===== src/rtl/sdram_ring_handler.sv =====
// sdram_ring_handler: moves write-FIFO words into an SDRAM ring buffer and issues
// counted reads from it, arbitrating both onto one controller command channel.
module sdram_ring_handler #(
  parameter int AW = 24,
  parameter int DW = 16,
  parameter int CW = 24
) (
  input  logic          clk,
  input  logic          rst_n,
  output logic          w_en,
  input  logic [DW-1:0] w_data,
  input  logic          w_empty,
  output logic          r_en,
  output logic [DW-1:0] r_data,
  input  logic          r_almost_full,
  input  logic          rprio,
  output logic          c_avalid,
  input  logic          c_aready,
  output logic          c_awe,
  output logic [AW-1:0] c_aaddr,
  output logic [DW-1:0] c_adata,
  input  logic          c_bvalid,
  input  logic          c_bwe,
  input  logic [DW-1:0] c_bdata,
  input  logic          avalid,
  input  logic          awe,
  input  logic [2:0]    aaddr,
  input  logic [31:0]   adata,
  output logic          bvalid,
  output logic [31:0]   bdata
);
  logic [AW-1:0] raddr_q, raddr_d, waddr_q, waddr_d, base_q, base_d, limit_q, limit_d;
  logic [CW-1:0] rcount_q, rcount_d;
  logic [3:0]    ctrl_q, ctrl_d;
  logic [15:0]   wraps_q, wraps_d;
  logic          ovf_q, ovf_d, wfull_q, wfull_d, last_wr_q, last_wr_d;
  logic          lock_q, lock_d, sel_wr_q, sel_wr_d;
  logic [7:0]    outst_q, outst_d;
  logic          bvalid_q, bvalid_d;
  logic [31:0]   bdata_q, bdata_d, rd_mux;
  logic          en, ring, w_able, r_able, pick_wr, acc, wr_acc, rd_acc;
  logic          hw, base_wr, st_clr, w_lim, r_lim;
  logic [1:0]    mode;

  always_comb begin
    en       = ctrl_q[0];
    ring     = ctrl_q[1];
    mode     = ctrl_q[3:2];
    w_able   = en && !w_empty && !wfull_q;
    r_able   = en && rcount_q != '0 && !r_almost_full;
    pick_wr  = w_able && (!r_able || mode == 2'd0 || (mode == 2'd2 && !last_wr_q) ||
                          (mode == 2'd3 && !rprio));
    // A presented but unaccepted command keeps its side while that side stays able
    sel_wr_d = (lock_q && (sel_wr_q ? w_able : r_able)) ? sel_wr_q : pick_wr;
    c_avalid = w_able || r_able;
    c_awe    = sel_wr_d;
    c_aaddr  = sel_wr_d ? waddr_q : raddr_q;
    c_adata  = w_data;
    acc      = c_avalid && c_aready;
    wr_acc   = acc && sel_wr_d;
    rd_acc   = acc && !sel_wr_d;
    w_en     = wr_acc;
    // Only responses to reads issued since reset are forwarded
    r_en     = c_bvalid && !c_bwe && outst_q != '0;
    r_data   = c_bdata;
    lock_d   = c_avalid && !c_aready;
    last_wr_d = acc ? sel_wr_d : last_wr_q;
    outst_d  = outst_q + 8'(rd_acc) - 8'(r_en);
    hw       = avalid && awe;
    base_wr  = hw && aaddr == 3'd2;
    st_clr   = hw && aaddr == 3'd5 && adata[3];
    w_lim    = waddr_q == limit_q;
    r_lim    = raddr_q == limit_q;
    raddr_d  = (hw && aaddr == 3'd0) ? adata[AW-1:0] :
               rd_acc ? (r_lim ? (ring ? base_q : raddr_q) : raddr_q + AW'(1)) : raddr_q;
    rcount_d = (hw && aaddr == 3'd1) ? adata[CW-1:0] : rd_acc ? rcount_q - CW'(1) : rcount_q;
    base_d   = base_wr ? adata[AW-1:0] : base_q;
    limit_d  = (hw && aaddr == 3'd3) ? adata[AW-1:0] : limit_q;
    ctrl_d   = (hw && aaddr == 3'd4) ? adata[3:0] : ctrl_q;
    waddr_d  = (base_wr || (hw && aaddr == 3'd6)) ? adata[AW-1:0] :
               wr_acc ? (w_lim ? (ring ? base_q : waddr_q) : waddr_q + AW'(1)) : waddr_q;
    wraps_d  = base_wr ? 16'd0 : (hw && aaddr == 3'd7) ? adata[15:0] :
               (wr_acc && w_lim && ring) ? wraps_q + 16'd1 : wraps_q;
    wfull_d  = !(st_clr || base_wr) && (wfull_q || (wr_acc && w_lim && !ring));
    ovf_d    = !st_clr && (ovf_q || (wfull_q && !w_empty && en));
    bvalid_d = avalid;
    bdata_d  = (avalid && !awe) ? rd_mux : 32'd0;
  end

  always_comb begin
    case (aaddr)
      3'd0:    rd_mux = 32'(raddr_q);
      3'd1:    rd_mux = 32'(rcount_q);
      3'd2:    rd_mux = 32'(base_q);
      3'd3:    rd_mux = 32'(limit_q);
      3'd4:    rd_mux = {28'd0, ctrl_q};
      3'd5:    rd_mux = {28'd0, ovf_q, wfull_q, rcount_q != '0, en};
      3'd6:    rd_mux = 32'(waddr_q);
      default: rd_mux = {16'd0, wraps_q};
    endcase
  end

  always_ff @(posedge clk or negedge rst_n) begin
    if (!rst_n) begin
      raddr_q   <= '0;
      rcount_q  <= '0;
      base_q    <= '0;
      limit_q   <= '1;
      ctrl_q    <= '0;
      waddr_q   <= '0;
      wraps_q   <= '0;
      ovf_q     <= 1'b0;
      wfull_q   <= 1'b0;
      last_wr_q <= 1'b0;
      lock_q    <= 1'b0;
      sel_wr_q  <= 1'b0;
      outst_q   <= '0;
      bvalid_q  <= 1'b0;
      bdata_q   <= '0;
    end else begin
      raddr_q   <= raddr_d;
      rcount_q  <= rcount_d;
      base_q    <= base_d;
      limit_q   <= limit_d;
      ctrl_q    <= ctrl_d;
      waddr_q   <= waddr_d;
      wraps_q   <= wraps_d;
      ovf_q     <= ovf_d;
      wfull_q   <= wfull_d;
      last_wr_q <= last_wr_d;
      lock_q    <= lock_d;
      sel_wr_q  <= sel_wr_d;
      outst_q   <= outst_d;
      bvalid_q  <= bvalid_d;
      bdata_q   <= bdata_d;
    end
  end

  assign bvalid = bvalid_q;
  assign bdata  = bdata_q;
endmodule


===== config.mk =====
export PLATFORM = ihp-sg13g2
export DESIGN_NAME = sdram_ring_handler
export DESIGN_NICKNAME = d
export VERILOG_FILES = /design/src/rtl/sdram_ring_handler.sv
export SDC_FILE = /design/constraint.sdc
export NUM_CORES = 1
export LEC_CHECK = 0
export BUFFER_PORTS_ARGS = -buffer_cell sg13g2_buf_2
export CAP_MARGIN = 20
export CORE_MARGIN = 22
export CORE_UTILIZATION = 45
export DETAILED_ROUTE_END_ITERATION = 16
export GPL_ROUTABILITY_DRIVEN = 0
export PLACE_DENSITY = 0.66
export SLEW_MARGIN = 20
export SYNTH_ARGS = -nofsm -noshare
export SYNTH_HDL_FRONTEND = slang
export SYNTH_SLANG_ARGS = --single-unit

===== constraint.sdc =====
create_clock -name clk -period 4.3 [get_ports clk]
set_input_delay 1.29 -clock clk [delete_from_list [all_inputs] [get_ports clk]]
set_output_delay 1.29 -clock clk [all_outputs]
set_load 0.02 [all_outputs]

**Yosys cells after proc, flatten, opt, wreduce, memory -nomap -nowiden**

Index checks and enable logic that the tools add are counted.

- Register bits: 186
- Bits of input ports: 77
- Word-level logic and storage cells: 114

- Add/subtract/negate cells: 6
- Equality and inequality tests: 13
- Multiplexer cells: 17
- Reductions and logical operators: 63

Operators by type and width:

| cell | number |
|---|---|
| $mux 24 | 10 |
| $pmux 24 s7 | 1 |
| $add 24x1->24 const B | 2 |
| $eq 24x24->1 | 2 |
| $mux 16 | 3 |
| $logic_and 1x1->1 | 32 |
| $mux 32 | 1 |
| $reduce_bool 24->1 | 1 |
| $sub 24x1->24 const B | 1 |
| $add 16x1->16 const B | 1 |
| $logic_not 1->1 | 13 |
| $eq 3x3->1 const B | 4 |
| $add 8x1->8 | 1 |
| $logic_or 1x1->1 | 8 |
| $reduce_bool 8->1 | 1 |
| $sub 8x1->8 | 1 |
| $eq 3x2->1 const B | 2 |
| $ne 3x2->1 const B | 2 |
| $reduce_bool 2->1 | 3 |
| $eq 2x2->1 const B | 2 |
| $reduce_and 2->1 | 2 |
| $eq 3x1->1 const B | 1 |
| $logic_not 3->1 | 1 |
| $reduce_bool 3->1 | 1 |
| 2 further kinds | 3 |

**Longest topological paths before layout**

Gate-level depths: netlist of the first run.

- Word-level depth: 15
- Gate-level depth with buffers: 12

**Worst setup path after synthesis of the first run**

Ideal clock, no wire load.

- Path type: input port to output port
- Start: input rprio
- End: output c_aaddr[14]
- Data arrival time: 2.188 ns
- Required time: 3.010 ns
- Path slack: 0.822 ns
- Cell stages on the path: 8
- Buffers on the path: 3
- Path through: nand2b_1 > a22oi_1 > a221oi_1 > nand2b_1 > buf_8 > buf_16 > buf_2 > mux2_1

- Cells in the longest elaborated chain, start to end: 6

Ends and longest elaborated chain:

| element | RTL line | text |
|---|---|---|
| start: declaration | 16 | `input logic rprio,` |
| $logic_not 1->1 | 52 | `(mode == 2'd3 && !rprio));` |
| $logic_and 1x1->1 | 52 |  |
| $logic_or 1x1->1 | 51 | `pick_wr = w_able && (!r_able \|\| mode == 2'd0 \|\| (mode == 2'd2 && !last_wr_q) \|\|` |
| $logic_and 1x1->1 | 51 |  |
| $mux 1 | 54 | `sel_wr_d = (lock_q && (sel_wr_q ? w_able : r_able)) ? sel_wr_q : pick_wr;` |
| $mux 24 | 57 | `c_aaddr = sel_wr_d ? waddr_q : raddr_q;` |
| end: declaration | 20 | `output logic [AW-1:0] c_aaddr,` |

No other way between the ends.

**Worst setup path after layout of the first run**

- Start: input rprio
- End: output c_aaddr[12]

Same word-level chain as after synthesis.

==> reports/qor.csv, run 1 <==
stage;metric;value;unit
clock_network;cts_setup_buffers;0;
yosys;ys_ff_latch;178;
die;die-height;259;um
detailed_routing;top_layer;Metal5;
detailed_routing;drt_wl_total;52.0;mm
sta;period_share;91.1;%
cells_and_area;n_antenna_cell;0;
global_routing;grt_pass1_wl;76.7;mm
global_routing;grt_max_degree;17;
global_routing;overflow;0;
sta;finalHoldViolCount;0;
sta;final.setup.worst_slack;0.383;ns
cells_and_area;design_area;22300;um^2
yosys;ys_types;38;
sta;skew;0.00881;ns
cells_and_area;fin_cells;1416;
yosys;synth_seq_area_share;42.1;%
detailed_routing;wl_metal3;25.4;mm
clock_network;clock-sinks;178;
sta;slew_violations;0;
worst_setup_path;cp-start-kind;input port;
global_routing;grt_antenna_before_repair;0;
sta;drv_fanout;1;
clock_network;clk_latency;0.38;ns
cells_and_area;layout.nets;1481;
global_routing;track_usage;10.3;%
cells_and_area;final_cell_mix;dfrbpq_1, o21ai_1, buf_1;
hold_path;hold_path.class;reg2reg;
sta;setup_viol;0;
die;core_area;45400;um^2
power;ir_drop;4560;uV
clock_network;clkTransAtPathRegs;0.03;ns
detailed_routing;ant_nets;0;
clock_network;clock_path_buffers;3;
clock_network;cts_root_buffer;buf_8;
worst_setup_path;crit_type;in2out;
die;start_util;45.7;%
yosys;syn_area_per_cell;15.4;um^2
cells_and_area;drive_above_1_share;10.9;%
flow_run;maxCapViolations;0;
die;ios;170;
place;port_buffers;89;
cells_and_area;nFillCells;2624;
detailed_routing;dr_total_vias;10100;
place;hpwl;39.9;mm
clock_network;htree_levels;5;
sta;worst_pin_slew;0.514;ns
sta;min_period;3.92;ns
detailed_routing;post_drt_wl_per_cell;36.7;um
die;rows;56;
place;post-place-ws;0.406;ns
sta;max-slew-margin-rel;79.5;%
die;nWellTaps;0;
yosys;ys_warn_count;1;
clock_network;tritoncts.num_buffers;49;
detailed_routing;wl_metal4;2.96;mm
die;die_w;259;um
power;finalPower;6480;uW
clock_network;post_cts_resized;0;
cells_and_area;regArea;8720;um^2
yosys;netlist_area;20700;um^2
place;placed_cells;1353;
cells_and_area;syn2layout_area_growth;7.32;%
place;dpl-instance-area;20700;um^2
power;powerDensity;291;nW/um^2
detailed_routing;drc;0;
detailed_routing;first_pass_iters;5;
worst_setup_path;cp_data_arrival_time;2.63;ns
global_routing;grt_pass1_vias;9852;
detailed_routing;drt_iter0_markers;790;
clock_network;tritoncts;built;
cells_and_area;final_common_cell;dfrbpq_1;
die;die_area;66900;um^2
worst_setup_path;end_kind;output pin;
power;leakage;1.58;uW
yosys;synthCells;1344;
status;status;finished, violations left;
clock_network;cts_hold_buf;0;
sta;rsz0062_at_grt;no;
sta;finalSetupTns;0;ns
worst_setup_path;cp.required;3.01;ns
sta;max_freq;255;MHz
cells_and_area;multi_input_area;9990;um^2
status;violations;max-fanout violations;
detailed_routing;via_per_inst;7.13;
worst_setup_path;rrSetupSlack;1.80;ns
worst_setup_path;crit_fanout;8;
detailed_routing;wl_metal2;23.6;mm
[power breakdown]
part	switching (uW)	total (uW)	internal [uW]
logic	750	1400	654
clock network	565	1680	1110
registers	522	3400	2880
[flip-flops by register name (all words and copies together) (netlist names)]
signal     cells
base_q        24
lock_q         1
outst_q        8
bdata         24
last_wr_q      1
bvalid         1
waddr_q       24
wfull_q        1
sel_wr_q       1
rcount_q      24
ctrl_q         4
raddr_q       24
ovf_q          1
wraps_q       16
limit_q       24
[worst paths after layout]
path | start | to | cells after the start
hold / removal | outst_q[7] | outst_q[7] | 1
hold reg to reg | outst_q[7] | outst_q[7] | 1
min in group asynchronous | rst_n | rcount_q[14] | 2
setup reg to reg | waddr_q[4] | waddr_q[13] | 11
max in group asynchronous | rst_n | waddr_q[3] | 5
setup / recovery | rprio | c_aaddr[12] | 10
[cell usage after synthesis]
cell      number  area (um^2)
dfrbpq_1     178         8720
buf_1        155         1120
o21ai_1      147         1330
nand2_1      118          856
a22oi_1       86          933
xor2_1        74         1070
a21oi_1       72          653
mux2_1        65         1180
nor2_1        62          450
xnor2_1       58          842
inv_1         38          207
nand3_1       34          308
nand4_1       32          348
buf_2         31          281
and2_1        29          263
nor4_1        20          218
nor3_1        18          163
buf_4         16          232
a221oi_1      14          203
nand2b_1      14          127
nor2b_1       13          118
a21o_1        10          127
nor4_2         9          196
and4_1         8          116
or2_1          8         72.6
and3_1         7         88.9
or3_1          6         76.2
or4_1          6         87.1
buf_8          5          118
mux4_1         2         76.2
nand2_2        2         21.8
a21oi_2        1         14.5
buf_16         1         45.4
inv_4          1         10.9
nand3b_1       1         12.7
nor2_2         1         10.9
nor3_2         1         16.3
tielo          1         7.26
[cells by family (layout without fill, tap and decap cells)]
| kind of cell | Yosys count | count (layout) | share of synthesized area [%] |
|---|---|---|---|
| xor gates and xnor gates | 132 | 132 | 9.24 |
| and+or+nand+nor | 389 | 389 | 17.1 |
| buffers and inverters | 247 | 312 | 9.74 |
| other | 1 | 8 | 0.0350 |
| muxes | 67 | 67 | 6.06 |
| DFF | 178 | 178 | 42.1 |
| AOI/OAI and AO/OA | 330 | 330 | 15.7 |
[cell type report]
type / instances / share of cell area (%)
Multi-Input combinational cell: 918 / 44.9
Sequential cell: 178 / 39.2
Clock buffer: 49 / 6.76
Clock inverter: 14 / 0.342
Inverter: 39 / 0.978
Timing Repair Buffer: 210 / 7.59
Tie cell: 8 / 0.261
[metal layers]
metal / up-vias / GRT usage (%)
Metal3: 449 / 17.8
Metal2: 4781 / 23.7
Metal1: 4861 / -
Metal5: - / 0
Metal4: 4 / 0.224
[worst max-delay path: stages]
cell and delay, ns:
buf_2 0.06, nand2b_1 0.10, a22oi_1 0.11, a221oi_1 0.10
nand2b_1 0.18, inv_4 0.12, buf_2 0.21, buf_2 0.17
mux2_1 0.18, buf_2 0.10
[stage by stage]
stage / hold WS (ns) / utilization, %
2_1_floorplan: 0.255 / -
5_1_grt: 0.288 / 49.0
3_5_place_dp: 0.270 / 45.5
6_report: 0.282 / 49.0
3_3_place_gp: 0.266 / 45.5
4_1_cts: 0.280 / 49.0
Power figures use the tool's default switching activity.
==> run 2: changes to the inputs <==
==> constraint.sdc (replaced) <==
create_clock -name clk -period 4.4 [get_ports clk]
set_input_delay 1.32 -clock clk [delete_from_list [all_inputs] [get_ports clk]]
set_output_delay 1.32 -clock clk [all_outputs]
set_load 0.02 [all_outputs]
==> run 2 against run 1 <==
Compared with the run above: wire length increased by 0.95%; die area unchanged; worst hold slack got worse by 0.0093 ns; cell area decreased by 0.15%; final cell count decreased by 0.35%; register-to-register slack got worse by 0.21 ns; non-clock buffer count decreased by 5; flip-flop and latch count unchanged; count of clock-buffer cells in the layout unchanged; the flow still finishes with violations (max-fanout violations).
==> reports/qor.csv, run 2 (synthesized netlist as in run 1, its figures left out) <==
stage;metric;value;unit
status;status;finished, violations left;
status;violations;max-fanout violations;
die;nWellTaps;0;
cells_and_area;regArea;8720;um^2
detailed_routing;post_drt_wl_per_cell;37.2;um
cells_and_area;nFillCells;2667;
clock_network;htree_levels;5;
worst_setup_path;timing.rr.end;raddr_q[5];
cells_and_area;drive_above_1_share;11.1;%
power;p_int;4540;uW
die;ios;170;
power;leakage;1.57;uW
worst_setup_path;timing.rr.start;raddr_q[5];
sta;min_period;3.98;ns
clock_network;tritoncts;built;
die;die_area;66900;um^2
global_routing;grt_pass1_vias;9808;
sta;finalSetupTns;0;ns
power;ir_drop;17300;uV
die;die-height;259;um
sta;rsz0062_at_grt;no;
worst_setup_path;cp_top_family;buffers and inverters;
detailed_routing;drc;0;
global_routing;overflow;0;
place;hpwl;39.9;mm
sta;setup_viol;0;
sta;period_share;90.4;%
worst_setup_path;crit_type;in2out;
worst_setup_path;path_cells;buf_2, nand2b_1, a22oi_1, a221oi_1, nand2b_1, inv_4, buf_1, buf_1, o21ai_1, buf_2;
worst_setup_path;crit_fanout;8;
clock_network;clock_path_buffers;3;
hold_path;hold-path-endpoint;outst_q[7];
detailed_routing;first_pass_iters;4;
place;placed_cells;1348;
clock_network;clk_latency;0.39;ns
sta;finalHoldViolCount;0;
worst_setup_path;crit_start;rprio;
clock_network;post_cts_resized;0;
clock_network;clock-sinks;178;
cells_and_area;design_area;22200;um^2
cells_and_area;syn2layout_area_growth;7.16;%
worst_setup_path;critPathSlowestCell;nand2b_1;
worst_setup_path;cp_data_arrival_time;2.66;ns
clock_network;cts_setup_buffers;0;
worst_setup_path;end_kind;output pin;
global_routing;grt_antenna_before_repair;0;
place;port_buffers;89;
worst_setup_path;cp-start-kind;input port;
power;clkPwrFrac;25.9;%
hold_path;whs_path_depth;1;
clock_network;cts_hold_buf;0;
cells_and_area;final_common_cell;dfrbpq_1;
clock_network;cts_root_buffer;buf_8;
detailed_routing;via_per_inst;7.18;
cells_and_area;n_antenna_cell;0;
detailed_routing;ant_nets;0;
worst_setup_path;rr_worst_depth;9;
cells_and_area;fin_cells;1411;
sta;max-slew-margin-rel;76.2;%
worst_setup_path;slowest_delay;0.27;ns
power;p_sw;1790;uW
worst_setup_path;rrSetupSlack;1.59;ns
detailed_routing;dr_total_vias;10100;
cells_and_area;multi_input_area;9990;um^2
worst_setup_path;worst-path-buf-inv;5;
hold_path;min_from;outst_q[7];
cells_and_area;final_cell_mix;dfrbpq_1, o21ai_1, nand2_1;
sta;slew_violations;0;
clock_network;tritoncts.num_buffers;49;
power;powerDensity;285;nW/um^2
sta;worst_pin_slew;0.597;ns
hold_path;hold_path.class;reg2reg;
place;dpl-instance-area;20600;um^2
global_routing;grt_max_degree;17;
global_routing;track_usage;10.3;%
global_routing;grt_pass1_wl;76.4;mm
die;rows;56;
sta;max_freq;251;MHz
detailed_routing;drt_iter0_markers;666;
die;start_util;45.7;%
die;die_w;259;um
sta;drv_fanout;1;
sta;skew;0.0158;ns
clock_network;clkTransAtPathRegs;0.03;ns
detailed_routing;drt_wl_total;52.5;mm
power;switching_share;28.3;%
die;core_area;45400;um^2
flow_run;maxCapViolations;0;
power;comb_power_share;21.5;%
cells_and_area;layout.nets;1476;
power;seqPwrFrac;52.6;%
worst_setup_path;cp.required;3.08;ns
[run 2: worst register-to-register path: cells and delay by family, from the launching register on]
kind / cells / stage delay (ns)
buf+inv: 2 / 0.44
simple gates: 3 / 0.89
flops: 1 / 0.31
compound gates: 3 / 0.80
xor+xnor: 1 / 0.24
[run 2: worst max path at each step]
| stage | slack (ns) | cells after the start | end |
|---|---|---|---|
| 3_5_place_dp | 0.42 | 10 | c_aaddr[9] |
| 5_1_grt | 0.27 | 10 | c_aaddr[9] |
| 3_3_place_gp | 0.45 | 10 | c_aaddr[10] |
| 2_1_floorplan | 0.86 | 8 | c_aaddr[14] |
| 4_1_cts | 0.41 | 10 | c_aaddr[9] |
| 6_report | 0.42 | 10 | c_aaddr[9] |
[run 2: area by class of cell]
class	count	area share, %
Sequential cell	178	39.2
Clock inverter	14	0.343
Clock buffer	49	6.77
Inverter	39	0.980
Timing Repair Buffer	205	7.45
Multi-Input combinational cell	918	45.0
Tie cell	8	0.261
[run 2: per-layer routing]
metal   vias up  global-route usage [%]  wire length (um)
Metal1     4855                       -                 -
Metal2     4772                    23.7             23900
Metal3      489                    17.7             25100
Metal4       11                   0.323              3340
Metal5        -                       0               132
[run 2: power groups by stage]
stage	clock network [uW]	registers (uW)	logic [uW]
floorplan	0	2970	1300
global placement	0	3330	1320
detailed placement	0	3340	1340
CTS	1640	3320	1350
global route	1710	3380	1480
finish	1640	3330	1360
[run 2: metrics by stage]
stage | util [%] | hold slack, ns | power [uW] | worst slack [ns]
6_report | 48.9 | 0.272 | 6330 | 0.423
5_1_grt | 48.9 | 0.293 | 6570 | 0.267
4_1_cts | 48.9 | 0.275 | 6310 | 0.407
3_5_place_dp | 45.4 | 0.269 | 4670 | 0.422
3_3_place_gp | 45.4 | 0.266 | 4650 | 0.453
2_1_floorplan | - | 0.255 | 4270 | 0.862
